File: src/rtl/histogram_frame_scheduler_pkg.sv
`default_nettype none
// ============================================================================
// Module   : histogram_frame_scheduler_pkg
// Brief    : Shared state encodings, default widths and helpers for the
//            histogram frame scheduler.
// Revision : 1.0 - initial release
// ============================================================================
package histogram_frame_scheduler_pkg;

  localparam int c_frame_id_w = 16;
  localparam int c_drop_cnt_w = 8;

  typedef enum logic [2:0] {
    ST_IDLE      = 3'd0,
    ST_WAIT_FSIN = 3'd1,
    ST_CLEAR     = 3'd2,
    ST_ARMED     = 3'd3,
    ST_CAPTURE   = 3'd4,
    ST_READOUT   = 3'd5
  } sched_state_t;

  // A frame is "in flight" from the clear phase until readout completes.
  function automatic logic is_busy_state(input sched_state_t s);
    return (s != ST_IDLE) && (s != ST_WAIT_FSIN);
  endfunction

  function automatic logic is_acc_state(input sched_state_t s);
    return (s == ST_ARMED) || (s == ST_CAPTURE);
  endfunction

endpackage
`default_nettype wire

File: src/rtl/histogram_frame_scheduler_sync_edge_detect.sv
`default_nettype none
// ============================================================================
// Module   : sync_edge_detect
// Brief    : Two-flop synchronizer for an asynchronous strobe followed by a
//            registered one-cycle rising-edge pulse.
// Revision : 1.0 - initial release
// ============================================================================
module sync_edge_detect (
  input  logic clk,
  input  logic reset,
  input  logic async_in,
  output logic rise_pulse
);

  logic r_meta;
  logic r_sync;
  logic r_prev;
  logic r_rise;

  // Pulse is registered so the async edge reaches rise_pulse after three edges.
  always_ff @(posedge clk or posedge reset) begin
    if (reset) begin
      r_meta <= 1'b0;
      r_sync <= 1'b0;
      r_prev <= 1'b0;
      r_rise <= 1'b0;
    end else begin
      r_meta <= async_in;
      r_sync <= r_meta;
      r_prev <= r_sync;
      r_rise <= r_sync & ~r_prev;
    end
  end

  assign rise_pulse = r_rise;

endmodule
`default_nettype wire

File: src/rtl/histogram_frame_scheduler.sv
`default_nettype none
// ============================================================================
// Module   : histogram_frame_scheduler
// Brief    : Frame-level sequencer: fsin sync, camera start, bin clear,
//            accumulate gating, readout hand-off and drop/timeout tracking.
// Revision : 1.0 - initial release
// ============================================================================
module histogram_frame_scheduler
  import histogram_frame_scheduler_pkg::*;
#(
  parameter int CLEAR_CYCLES   = 1024,
  parameter int TIMEOUT_CYCLES = 2_000_000,
  parameter int FRAME_ID_W     = c_frame_id_w,
  parameter int DROP_CNT_W     = c_drop_cnt_w
) (
  input  logic                  clk,
  input  logic                  reset,
  input  logic                  run,
  input  logic                  fsin,
  input  logic                  frame_valid,
  input  logic                  line_valid,
  input  logic                  readout_done,
  input  logic                  clr_err,
  output logic                  cam_en,
  output logic                  hist_clear,
  output logic                  hist_acc_en,
  output logic                  readout_start,
  output logic [FRAME_ID_W-1:0] frame_id,
  output logic [DROP_CNT_W-1:0] drop_cnt,
  output logic                  err_timeout,
  output logic                  err_overlap,
  output logic                  busy
);

  localparam int c_clr_w = (CLEAR_CYCLES > 1) ? $clog2(CLEAR_CYCLES) : 1;
  localparam int c_to_w  = $clog2(TIMEOUT_CYCLES + 1);
  localparam logic [c_clr_w-1:0] c_clr_load = c_clr_w'(CLEAR_CYCLES - 1);
  localparam logic [c_to_w-1:0]  c_to_last  = c_to_w'(TIMEOUT_CYCLES - 1);

  sched_state_t          r_state;
  sched_state_t          w_next_state;
  logic [c_clr_w-1:0]    r_clr_cnt;
  logic [c_to_w-1:0]     r_to_cnt;
  logic                  r_fv_d;
  logic                  r_cam_en;
  logic                  r_hist_clear;
  logic                  r_readout_start;
  logic                  r_busy;
  logic [FRAME_ID_W-1:0] r_frame_id;
  logic [DROP_CNT_W-1:0] r_drop_cnt;
  logic                  r_err_timeout;
  logic                  r_err_overlap;

  logic                  w_fsin_rise;
  logic                  w_fv_rise;
  logic                  w_start;
  logic                  w_overlap;
  logic                  w_timeout;
  logic                  w_frame_done;
  logic                  w_fsin_drop;
  logic [1:0]            w_drop_inc;
  logic [DROP_CNT_W-1:0] w_drop_base;
  logic [DROP_CNT_W:0]   w_drop_sum;
  logic [DROP_CNT_W-1:0] w_drop_next;

  sync_edge_detect u_fsin_sync (
    .clk        (clk),
    .reset      (reset),
    .async_in   (fsin),
    .rise_pulse (w_fsin_rise)
  );

  assign w_fv_rise = frame_valid & ~r_fv_d;

  always_comb begin
    w_next_state = r_state;
    w_start      = 1'b0;
    w_overlap    = 1'b0;
    w_timeout    = 1'b0;
    w_frame_done = 1'b0;
    case (r_state)
      ST_IDLE: begin
        if (run) w_next_state = ST_WAIT_FSIN;
      end
      ST_WAIT_FSIN: begin
        if (!run) begin
          w_next_state = ST_IDLE;
        end else if (w_fsin_rise) begin
          w_start      = 1'b1;
          w_next_state = ST_CLEAR;
        end
      end
      ST_CLEAR: begin
        // A frame starting before the bins are clean is abandoned outright.
        if (w_fv_rise) begin
          w_overlap    = 1'b1;
          w_next_state = ST_WAIT_FSIN;
        end else if (r_clr_cnt == '0) begin
          w_next_state = ST_ARMED;
        end
      end
      ST_ARMED: begin
        if (frame_valid) begin
          w_next_state = ST_CAPTURE;
        end else if (r_to_cnt == c_to_last) begin
          w_timeout    = 1'b1;
          w_next_state = ST_WAIT_FSIN;
        end
      end
      ST_CAPTURE: begin
        if (!frame_valid) begin
          w_frame_done = 1'b1;
          w_next_state = ST_READOUT;
        end
      end
      ST_READOUT: begin
        if (readout_done) w_next_state = run ? ST_WAIT_FSIN : ST_IDLE;
      end
      default: begin
        w_next_state = ST_IDLE;
      end
    endcase
  end

  // Syncs landing while a frame is in flight are counted, never serviced.
  assign w_fsin_drop = w_fsin_rise & is_busy_state(r_state);
  assign w_drop_inc  = {1'b0, w_overlap} + {1'b0, w_fsin_drop};
  assign w_drop_base = clr_err ? '0 : r_drop_cnt;
  assign w_drop_sum  = {1'b0, w_drop_base} + {{(DROP_CNT_W-1){1'b0}}, w_drop_inc};
  assign w_drop_next = w_drop_sum[DROP_CNT_W] ? '1 : w_drop_sum[DROP_CNT_W-1:0];

  always_ff @(posedge clk or posedge reset) begin
    if (reset) begin
      r_state         <= ST_IDLE;
      r_clr_cnt       <= '0;
      r_to_cnt        <= '0;
      r_fv_d          <= 1'b0;
      r_cam_en        <= 1'b0;
      r_hist_clear    <= 1'b0;
      r_readout_start <= 1'b0;
      r_busy          <= 1'b0;
      r_frame_id      <= '0;
      r_drop_cnt      <= '0;
      r_err_timeout   <= 1'b0;
      r_err_overlap   <= 1'b0;
    end else begin
      r_state         <= w_next_state;
      r_fv_d          <= frame_valid;
      r_cam_en        <= w_start;
      r_hist_clear    <= (w_next_state == ST_CLEAR);
      r_readout_start <= w_frame_done;
      r_busy          <= is_busy_state(w_next_state);
      r_drop_cnt      <= w_drop_next;

      if (w_start) begin
        r_clr_cnt <= c_clr_load;
      end else if ((r_state == ST_CLEAR) && (r_clr_cnt != '0)) begin
        r_clr_cnt <= r_clr_cnt - 1'b1;
      end

      if (r_state == ST_ARMED) begin
        r_to_cnt <= r_to_cnt + 1'b1;
      end else begin
        r_to_cnt <= '0;
      end

      if (w_frame_done) r_frame_id <= r_frame_id + 1'b1;

      // New errors take priority over a same-cycle clear request.
      if (w_timeout) begin
        r_err_timeout <= 1'b1;
      end else if (clr_err) begin
        r_err_timeout <= 1'b0;
      end

      if (w_overlap) begin
        r_err_overlap <= 1'b1;
      end else if (clr_err) begin
        r_err_overlap <= 1'b0;
      end
    end
  end

  assign hist_acc_en   = is_acc_state(r_state) & frame_valid & line_valid;
  assign cam_en        = r_cam_en;
  assign hist_clear    = r_hist_clear;
  assign readout_start = r_readout_start;
  assign busy          = r_busy;
  assign frame_id      = r_frame_id;
  assign drop_cnt      = r_drop_cnt;
  assign err_timeout   = r_err_timeout;
  assign err_overlap   = r_err_overlap;

endmodule
`default_nettype wire
File: config.mk
export PLATFORM = asap7
export DESIGN_NAME = histogram_frame_scheduler
export DESIGN_NICKNAME = d
export VERILOG_FILES = /design/src/rtl/histogram_frame_scheduler_pkg.sv /design/src/rtl/histogram_frame_scheduler_sync_edge_detect.sv /design/src/rtl/histogram_frame_scheduler.sv
export SDC_FILE = /design/constraint.sdc
export NUM_CORES = 1
export LEC_CHECK = 0
export BUFFER_PORTS_ARGS = -buffer_cell BUFx2_ASAP7_75t_R
export CAP_MARGIN = 20
export CORE_ASPECT_RATIO = 1.4
export CORE_MARGIN = 2
export CORE_UTILIZATION = 40
export CORNER = TC
export DETAILED_ROUTE_END_ITERATION = 10
export HOLD_SLACK_MARGIN = 15.0
export SLEW_MARGIN = 15
export SYNTH_ARGS = -nofsm -noshare
export SYNTH_HDL_FRONTEND = slang
export SYNTH_SLANG_ARGS = --single-unit
export TNS_END_PERCENT = 50
File: constraint.sdc
# times in ps, capacitances in fF
create_clock -name clk -period 470 [get_ports clk]
set_input_delay 47 -clock clk [delete_from_list [all_inputs] [get_ports clk]]
set_output_delay 47 -clock clk [all_outputs]
set_load 5 [all_outputs]
==> results of run 1 <==
-- worst paths after layout --
kind	endpoint	slack (ps)
min in group asynchronous	r_to_cnt[0]$_DFF_PP0_	29
setup / recovery	drop_cnt[2]$_DFF_PP0_	31
hold reg to reg	u_fsin_sync.r_sync$_DFF_PP0_	46
hold / removal	drop_cnt[3]$_DFF_PP0_	23
max in group asynchronous	drop_cnt[4]$_DFF_PP0_	328
setup reg to reg	drop_cnt[2]$_DFF_PP0_	31
-- registers in the layout, indices dropped and copies added (netlist names) --
| signal | count |
|---|---|
| r_fv_d | 1 |
| err_timeout | 1 |
| u_fsin_sync.r_prev | 1 |
| readout_start | 1 |
| r_to_cnt | 21 |
| r_clr_cnt | 10 |
| cam_en | 1 |
| busy | 1 |
| hist_clear | 1 |
| u_fsin_sync.rise_pulse | 1 |
| drop_cnt | 8 |
| u_fsin_sync.r_meta | 1 |
| err_overlap | 1 |
| frame_id | 16 |
| u_fsin_sync.r_sync | 1 |
| r_state | 3 |
-- synthesized netlist by cell type, drive strengths merged --
cell type / n
XOR2: 6
FA: 1
AOI21: 4
INV: 51
OR5: 8
AO31: 1
AND3: 30
DFFASRHQN: 69
BUF: 12
TIEHI: 1
AND5: 2
AND4: 8
AO21: 6
AO32: 3
XNOR2: 18
NAND3: 2
OA211: 2
NOR2: 9
OAI21: 15
OR4: 9
NAND2: 28
AND2: 12
OR2: 7
AOI22: 1
OA21: 6
OR3: 17
-- layer usage --
layer  vias up  track usage  routed length (um)
M3         117       0.0967                 455
M1        1247            -                   -
M2        1813        0.107                 352
M7           -            0                   0
M5           0       0.0174                  27
M6           0            0                   0
M4          32       0.0142                  46
-- final cells by class --
type                            instances  area, um2  share of cell area
Tie cell                               69       3.02              0.0500
Sequential cell                        69       26.2               0.434
Multi-Input combinational cell        195       20.6               0.342
Inverter                               51       2.25              0.0372
Tap cell                               96       2.80              0.0464
Timing Repair Buffer                   50       3.73              0.0619
Clock buffer                           16       1.76              0.0292
-- cell families (layout without fill, tap and decap cells) --
group / after synthesis / after routing / synth area share
XOR/XNOR: 24 / 24 / 0.0771
adder cells (fa/ha/maj): 1 / 1 / 0.00409
buffers and inverters: 63 / 117 / 0.0625
AND/OR/NAND/NOR: 132 / 132 / 0.245
AO/OA/AOI/OAI: 38 / 38 / 0.0864
other: 1 / 69 / 0.000876
flip-flops: 69 / 69 / 0.524
-- per-stage QoR --
stage / hold WS [ps] / cell area (um2) / setup slack (ps)
after floorplan: 36.6 / 52.9 / 5.36
after global placement: 47.1 / 58.1 / 36.5
after detailed placement: 47.3 / 58.1 / 31.5
after CTS: 16.3 / 60.3 / 31.6
after global routing: 21.0 / 60.3 / 13.8
final: 22.9 / 60.3 / 31.1
-- report_power, final --
group | internal [mW] | switching, mW | total (mW)
logic | 0.0540 | 0.0774 | 0.131
registers | 0.153 | 0.0201 | 0.173
clock network | 0.0656 | 0.0579 | 0.123
total | 0.272 | 0.155 | 0.428
-- worst max-delay path, cell delays in order (launching register included) --
cell and delay, ps:
DFFASRHQNx1 63, INVx1 25, AND3x1 33, AND3x1 29, INVx1 14, FAx1 33, INVx1 22, OR4x1 51
OR4x1 53, OR4x1 70, NAND2x1 26
-- timing repair --
action / CTS / global route
hold buffers: 5 / 1
hold endpoints to repair: 6 / 1
setup buffers: 0 / 0
==> run summary, run 1 <==
clk_skew: 3.66 ps
final period demand of the worst path: 439 ps
final period utilization: 0.934
Clock Sinks: 69
Rows: 48
worst r2r path cells: 10
overall power: 0.428 mW
post-CTS resize count: 0
DRC viols: 0
worst skew pair latency: 62 ps
VDD IR-drop max: 0.00207 V
Layout area overhead: 20.8%
headroom to the max-slew limit: 0.295
# diodes: 0
dpl hpwl: 655 um
max-slew violation count: 0
Max FO, Critical Path: 6
Initial Util: 0.412
via count: 3,209
Setup violations, final: 0
GP Congestion: 0.548
CP Capture Type: register
crit path from: r_state[1]$_DFF_PP0_
DP Cell Count: 524
WHS Path Cells: 3
post-synthesis sequential area ratio: 0.524
leakage: 39.9 nW
FF+latch count, synth: 69
clk slew on worst S/H paths: 21 ps
I/O Buffers: 38
worst setup path category: register to register
DR pass1 iterations: 3
vias in the first global route: 3,038
R2R Path Start: r_state[1]$_DFF_PP0_
largest net degree at the start of global routing: 51
RSZ-0062 raised after global routing: no
share of cells above drive strength 1: 0.267
required time of the critical path: 512 ps
clk buf depth: 2
Non-Filler Instances: 546
Iter 0 DRT Violations: 82
clock root cell: BUFx4
H-Tree Depth: 3
CTS tree: built
total CTS buffers: 9
Synth Cell Area: 49.9 um2
Detail Route Antenna Nets: 0
Max Fclk: 2.28 GHz
global-route wire length before repair: 1480 um
Post-Route Setup TNS: 0 ps
vias per cell: 5.88
Worst-Margin Slew: 226 ps
post-layout util: 0.498
Post-Route WL: 881 um
worst hold path class: input port to register
most frequent cells in the layout: DFFASRHQNx1 (69), TIEHIx1 (69), INVx1 (50), BUFx2 (48), AND3x1 (29)
share of the synthesized area in the top cell type: 0.524
startpoint types: register
chip width: 13.4 um
Arrival @ worst endpoint: 481 ps
leading area contributor after synthesis: DFFASRHQNx1
routed len/inst: 1.61 um
Pwr Density: 7090 nW/um2
core area: 121 um2
Netlist cell types: 28
hold_sp: clr_err
Total GRT Usage: 0.0483
Final Hold Fails: 0
Mapped Cells: 328
Fill cells: 682
Ys Warns: 1
remaining global-route overflow: 0
die area: 231 um2
Mean Syn Cell Area: 0.152 um2
Final nets: 454
boundary pin count: 39
die height: 17.2 um
outcome: finished clean
maxcap violations: 0
Area contributors post-synth: DFFASRHQNx1 (52%), XNOR2x2 (5.8%), AND3x1 (5.1%)
(Power assumes the default switching activity.)
==> inputs of run 2 (changes only) <==
--- a/config.mk
+++ b/config.mk
@@ -5,14 +5,16 @@
 export SDC_FILE = /design/constraint.sdc
 export NUM_CORES = 1
 export LEC_CHECK = 0
+export ABC_AREA = 1
 export BUFFER_PORTS_ARGS = -buffer_cell BUFx2_ASAP7_75t_R
 export CAP_MARGIN = 20
 export CORE_ASPECT_RATIO = 1.4
 export CORE_MARGIN = 2
-export CORE_UTILIZATION = 40
+export CORE_UTILIZATION = 54
 export CORNER = TC
 export DETAILED_ROUTE_END_ITERATION = 10
 export HOLD_SLACK_MARGIN = 15.0
+export PLACE_DENSITY = 0.78
 export SLEW_MARGIN = 15
 export SYNTH_ARGS = -nofsm -noshare
 export SYNTH_HDL_FRONTEND = slang
==> constraint.sdc (replaced) <==
# times in ps, capacitances in fF
create_clock -name clk -period 380 [get_ports clk]
set_input_delay 38 -clock clk [delete_from_list [all_inputs] [get_ports clk]]
set_output_delay 38 -clock clk [all_outputs]
set_load 5 [all_outputs]
==> run summary, run 2 <==
Slowest-stage cell, CP: DFFASRHQNx1
CTS tree: built
outcome: finished clean
number of flip-flops in the largest register: 21 (unchanged)
headroom to the max-slew limit: 0.404 (+0.108)
Max FO, Critical Path: 6 (unchanged)
I/O Buffers: 38 (unchanged)
Arrival @ worst endpoint: 407 ps (-74 ps)
die height: 15.8 um (-8.5%)
via count: 3,424 (+6.7%)
Setup violations, final: 0 (unchanged)
CP dominant cell by count: OR4x1
chip width: 12.4 um (-7.8%)
DR pass1 iterations: 3 (unchanged)
Post-Route WL: 888 um (+0.79%)
die area: 195 um2 (-16%)
max-slew violation count: 0 (unchanged)
post-CTS resize count: 0 (unchanged)
DP Area: 61.7 um2 (+6.2%)
H-Tree Depth: 3 (unchanged)
WHS Path Cells: 4 (+1)
worst hold path class: input port to register
Ys Warns: 1 (unchanged)
Fill cells: 521 (-24%)
post-synthesis sequential area ratio: 0.490 (-0.0335)
Mean Syn Cell Area: 0.144 um2 (-5.6%)
DRC viols: 0 (unchanged)
Layout area overhead: 20.3%
Iter 0 DRT Violations: 97 (+18%)
Initial Util: 0.566 (+0.153)
boundary pin count: 39 (unchanged)
GP Congestion: 0.568 (+3.7%)
Detail Route Antenna Nets: 0 (unchanged)
Final nets: 508 (+12%)
share of cells above drive strength 1: 0.244 (-0.0226)
total CTS buffers: 9 (unchanged)
Area contributors post-synth: DFFASRHQNx1 (49%), NAND2x1 (7.5%), INVx1 (5.6%)
worst setup path category: register to register
worst r2r path cells: 10 (unchanged)
CP peak stage delay: 64 ps (-6 ps)
dpl hpwl: 687 um (+4.9%)
Setup Fix Bufs, Post-CTS: 0 (unchanged)
share of the synthesized area in the top cell type: 0.490 (-0.0335)
clk slew on worst S/H paths: 22 ps (about the same)
Critical Path, Cell by Cell: INVx1 > AND3x1 > AND2x2 > INVx2 > FAx1 > NAND2x1 > OR4x1 > OR4x1 > BUFx3 > NAND2x2
FF+latch count, synth: 69 (unchanged)
Post-Route Setup TNS: 0 ps (unchanged)
Worst-Margin Slew: 191 ps (-34.7 ps)
maxcap violations: 0 (unchanged)
leading area contributor after synthesis: DFFASRHQNx1
final period utilization: 0.955 (+0.0208)
Synth Cell Area: 53.3 um2 (+6.8%)
asr flop ratio synth: 1.00 (unchanged)
remaining global-route overflow: 0 (unchanged)
leakage: 45.2 nW (+13%)
most frequent cell after synthesis: DFFASRHQNx1
Total GRT Usage: 0.0585 (+0.0102)
clock root cell: BUFx4
vias in the first global route: 3,291 (+8.3%)
startpoint types: register
# diodes: 0 (unchanged)
most frequent cells in the layout: DFFASRHQNx1 (69), TIEHIx1 (69), INVx1 (67), BUFx2 (49), NAND2x1 (46)
worst skew pair latency: 64 ps (about the same)
Clock Sinks: 69 (unchanged)
RSZ-0062 raised after global routing: no
ys flop type: DFFASRHQNx1
routed len/inst: 1.51 um (-6.4%)
global-route wire length before repair: 1490 um (+0.40%)
Netlist cell types: 33 (+18%)
Final Hold Fails: 0 (unchanged)
Mapped Cells: 371 (+13%)
Pwr Density: 7760 nW/um2 (+9.4%)
vias per cell: 5.82 (-0.92%)
Largest Register: r_to_cnt
Rows: 42 (-13%)
final period demand of the worst path: 363 ps (-76.2 ps)
VDD IR-drop max: 0.00287 V (+38%)
Max Fclk: 2.76 GHz (+21%)
most frequent cells after synthesis: DFFASRHQNx1 (69), INVx1 (68), NAND2x1 (46), NOR2x1 (33), AND3x1 (25)
post-route cell area: 64.2 um2 (+6.4%)
largest net degree at the start of global routing: 43 (-16%)
clk_skew: 4.60 ps (+0.936 ps)
core area: 94.3 um2 (-22%)
CP Capture Type: register
clk buf depth: 2 (unchanged)
required time of the critical path: 424 ps (-88 ps)
[run 2: cell type report]
cell class / instances / area (um2) / share of cell area
Sequential cell: 69 / 26.2 / 0.408
Multi-Input combinational cell: 222 / 23.3 / 0.363
Timing Repair Buffer: 55 / 4.18 / 0.0652
Inverter: 73 / 3.28 / 0.0511
Tie cell: 69 / 3.02 / 0.0470
Tap cell: 84 / 2.45 / 0.0382
Clock buffer: 14 / 1.65 / 0.0257
Clock inverter: 2 / 0.160 / 0.00250
[run 2: layer usage]
layer	global-route usage	wire (um)	part of all wire
M2	0.121	320	0.36
M3	0.124	477	0.54
M4	0.0184	61	0.069
M5	0.0209	29	0.033
M6	0	0	0
M7	0	0	0
[run 2: path summary, 6_finish.rpt]
kind / endpoint / start / slack (ps)
worst max register to register: drop_cnt[1]$_DFF_PP0_ / r_state[1]$_DFF_PP0_ / 17
min in group asynchronous: frame_id[2]$_DFFE_PP0P_ / reset / 29
worst min register to register: u_fsin_sync.r_sync$_DFF_PP0_ / u_fsin_sync.r_meta$_DFF_PP0_ / 43
worst min-delay path: busy$_DFF_PP0_ / readout_done / 19
worst max-delay path: drop_cnt[1]$_DFF_PP0_ / r_state[1]$_DFF_PP0_ / 17
max in group asynchronous: r_to_cnt[9]$_DFF_PP0_ / reset / 254
[run 2: power breakdown]
group	leakage (nW)	switching (mW)	internal, mW
sequential	10.9	0.0154	0.177
combinational	32.0	0.0955	0.0552
clock	2.24	0.0748	0.0805
total	45.2	0.186	0.312
[run 2: repair_timing]
item                                    in CTS  in global routing
endpoints found under the setup margin       0                  0
hold buffers                                 7                  2
endpoints found under the hold margin        3                  3
[run 2: cells by family (layout without fill, tap and decap cells)]
| logic type | after synthesis | count (layout) | share of synthesized area |
|---|---|---|---|
| and+or+nand+nor | 157 | 157 | 0.291 |
| buffers and inverters | 79 | 144 | 0.0724 |
| DFF | 69 | 69 | 0.490 |
| AOI/OAI and AO/OA | 52 | 52 | 0.105 |
| xor gates and xnor gates | 12 | 12 | 0.0363 |
| adders and majority gates | 1 | 1 | 0.00383 |
| other | 1 | 69 | 0.000820 |
[run 2: critical path, delay by kind of cell, from the launching register on]
family / cells / cell delay, ps
DFF: 1 / 64
buffers and inverters: 3 / 62
adders and majority gates: 1 / 37
and+or+nand+nor: 6 / 180
[run 2: through the flow]
stage,worst slack [ps],hold slack (ps),utilization,total power [mW],instances
2_1_floorplan,1.42,27.6,-,0.315,439
3_3_place_gp,22.6,43.4,0.654,0.344,563
3_5_place_dp,15.9,43.5,0.654,0.346,563
4_1_cts,15.9,15.3,0.679,0.500,586
5_1_grt,0.468,15.8,0.681,0.517,588
6_report,17.2,19.3,0.681,0.498,588
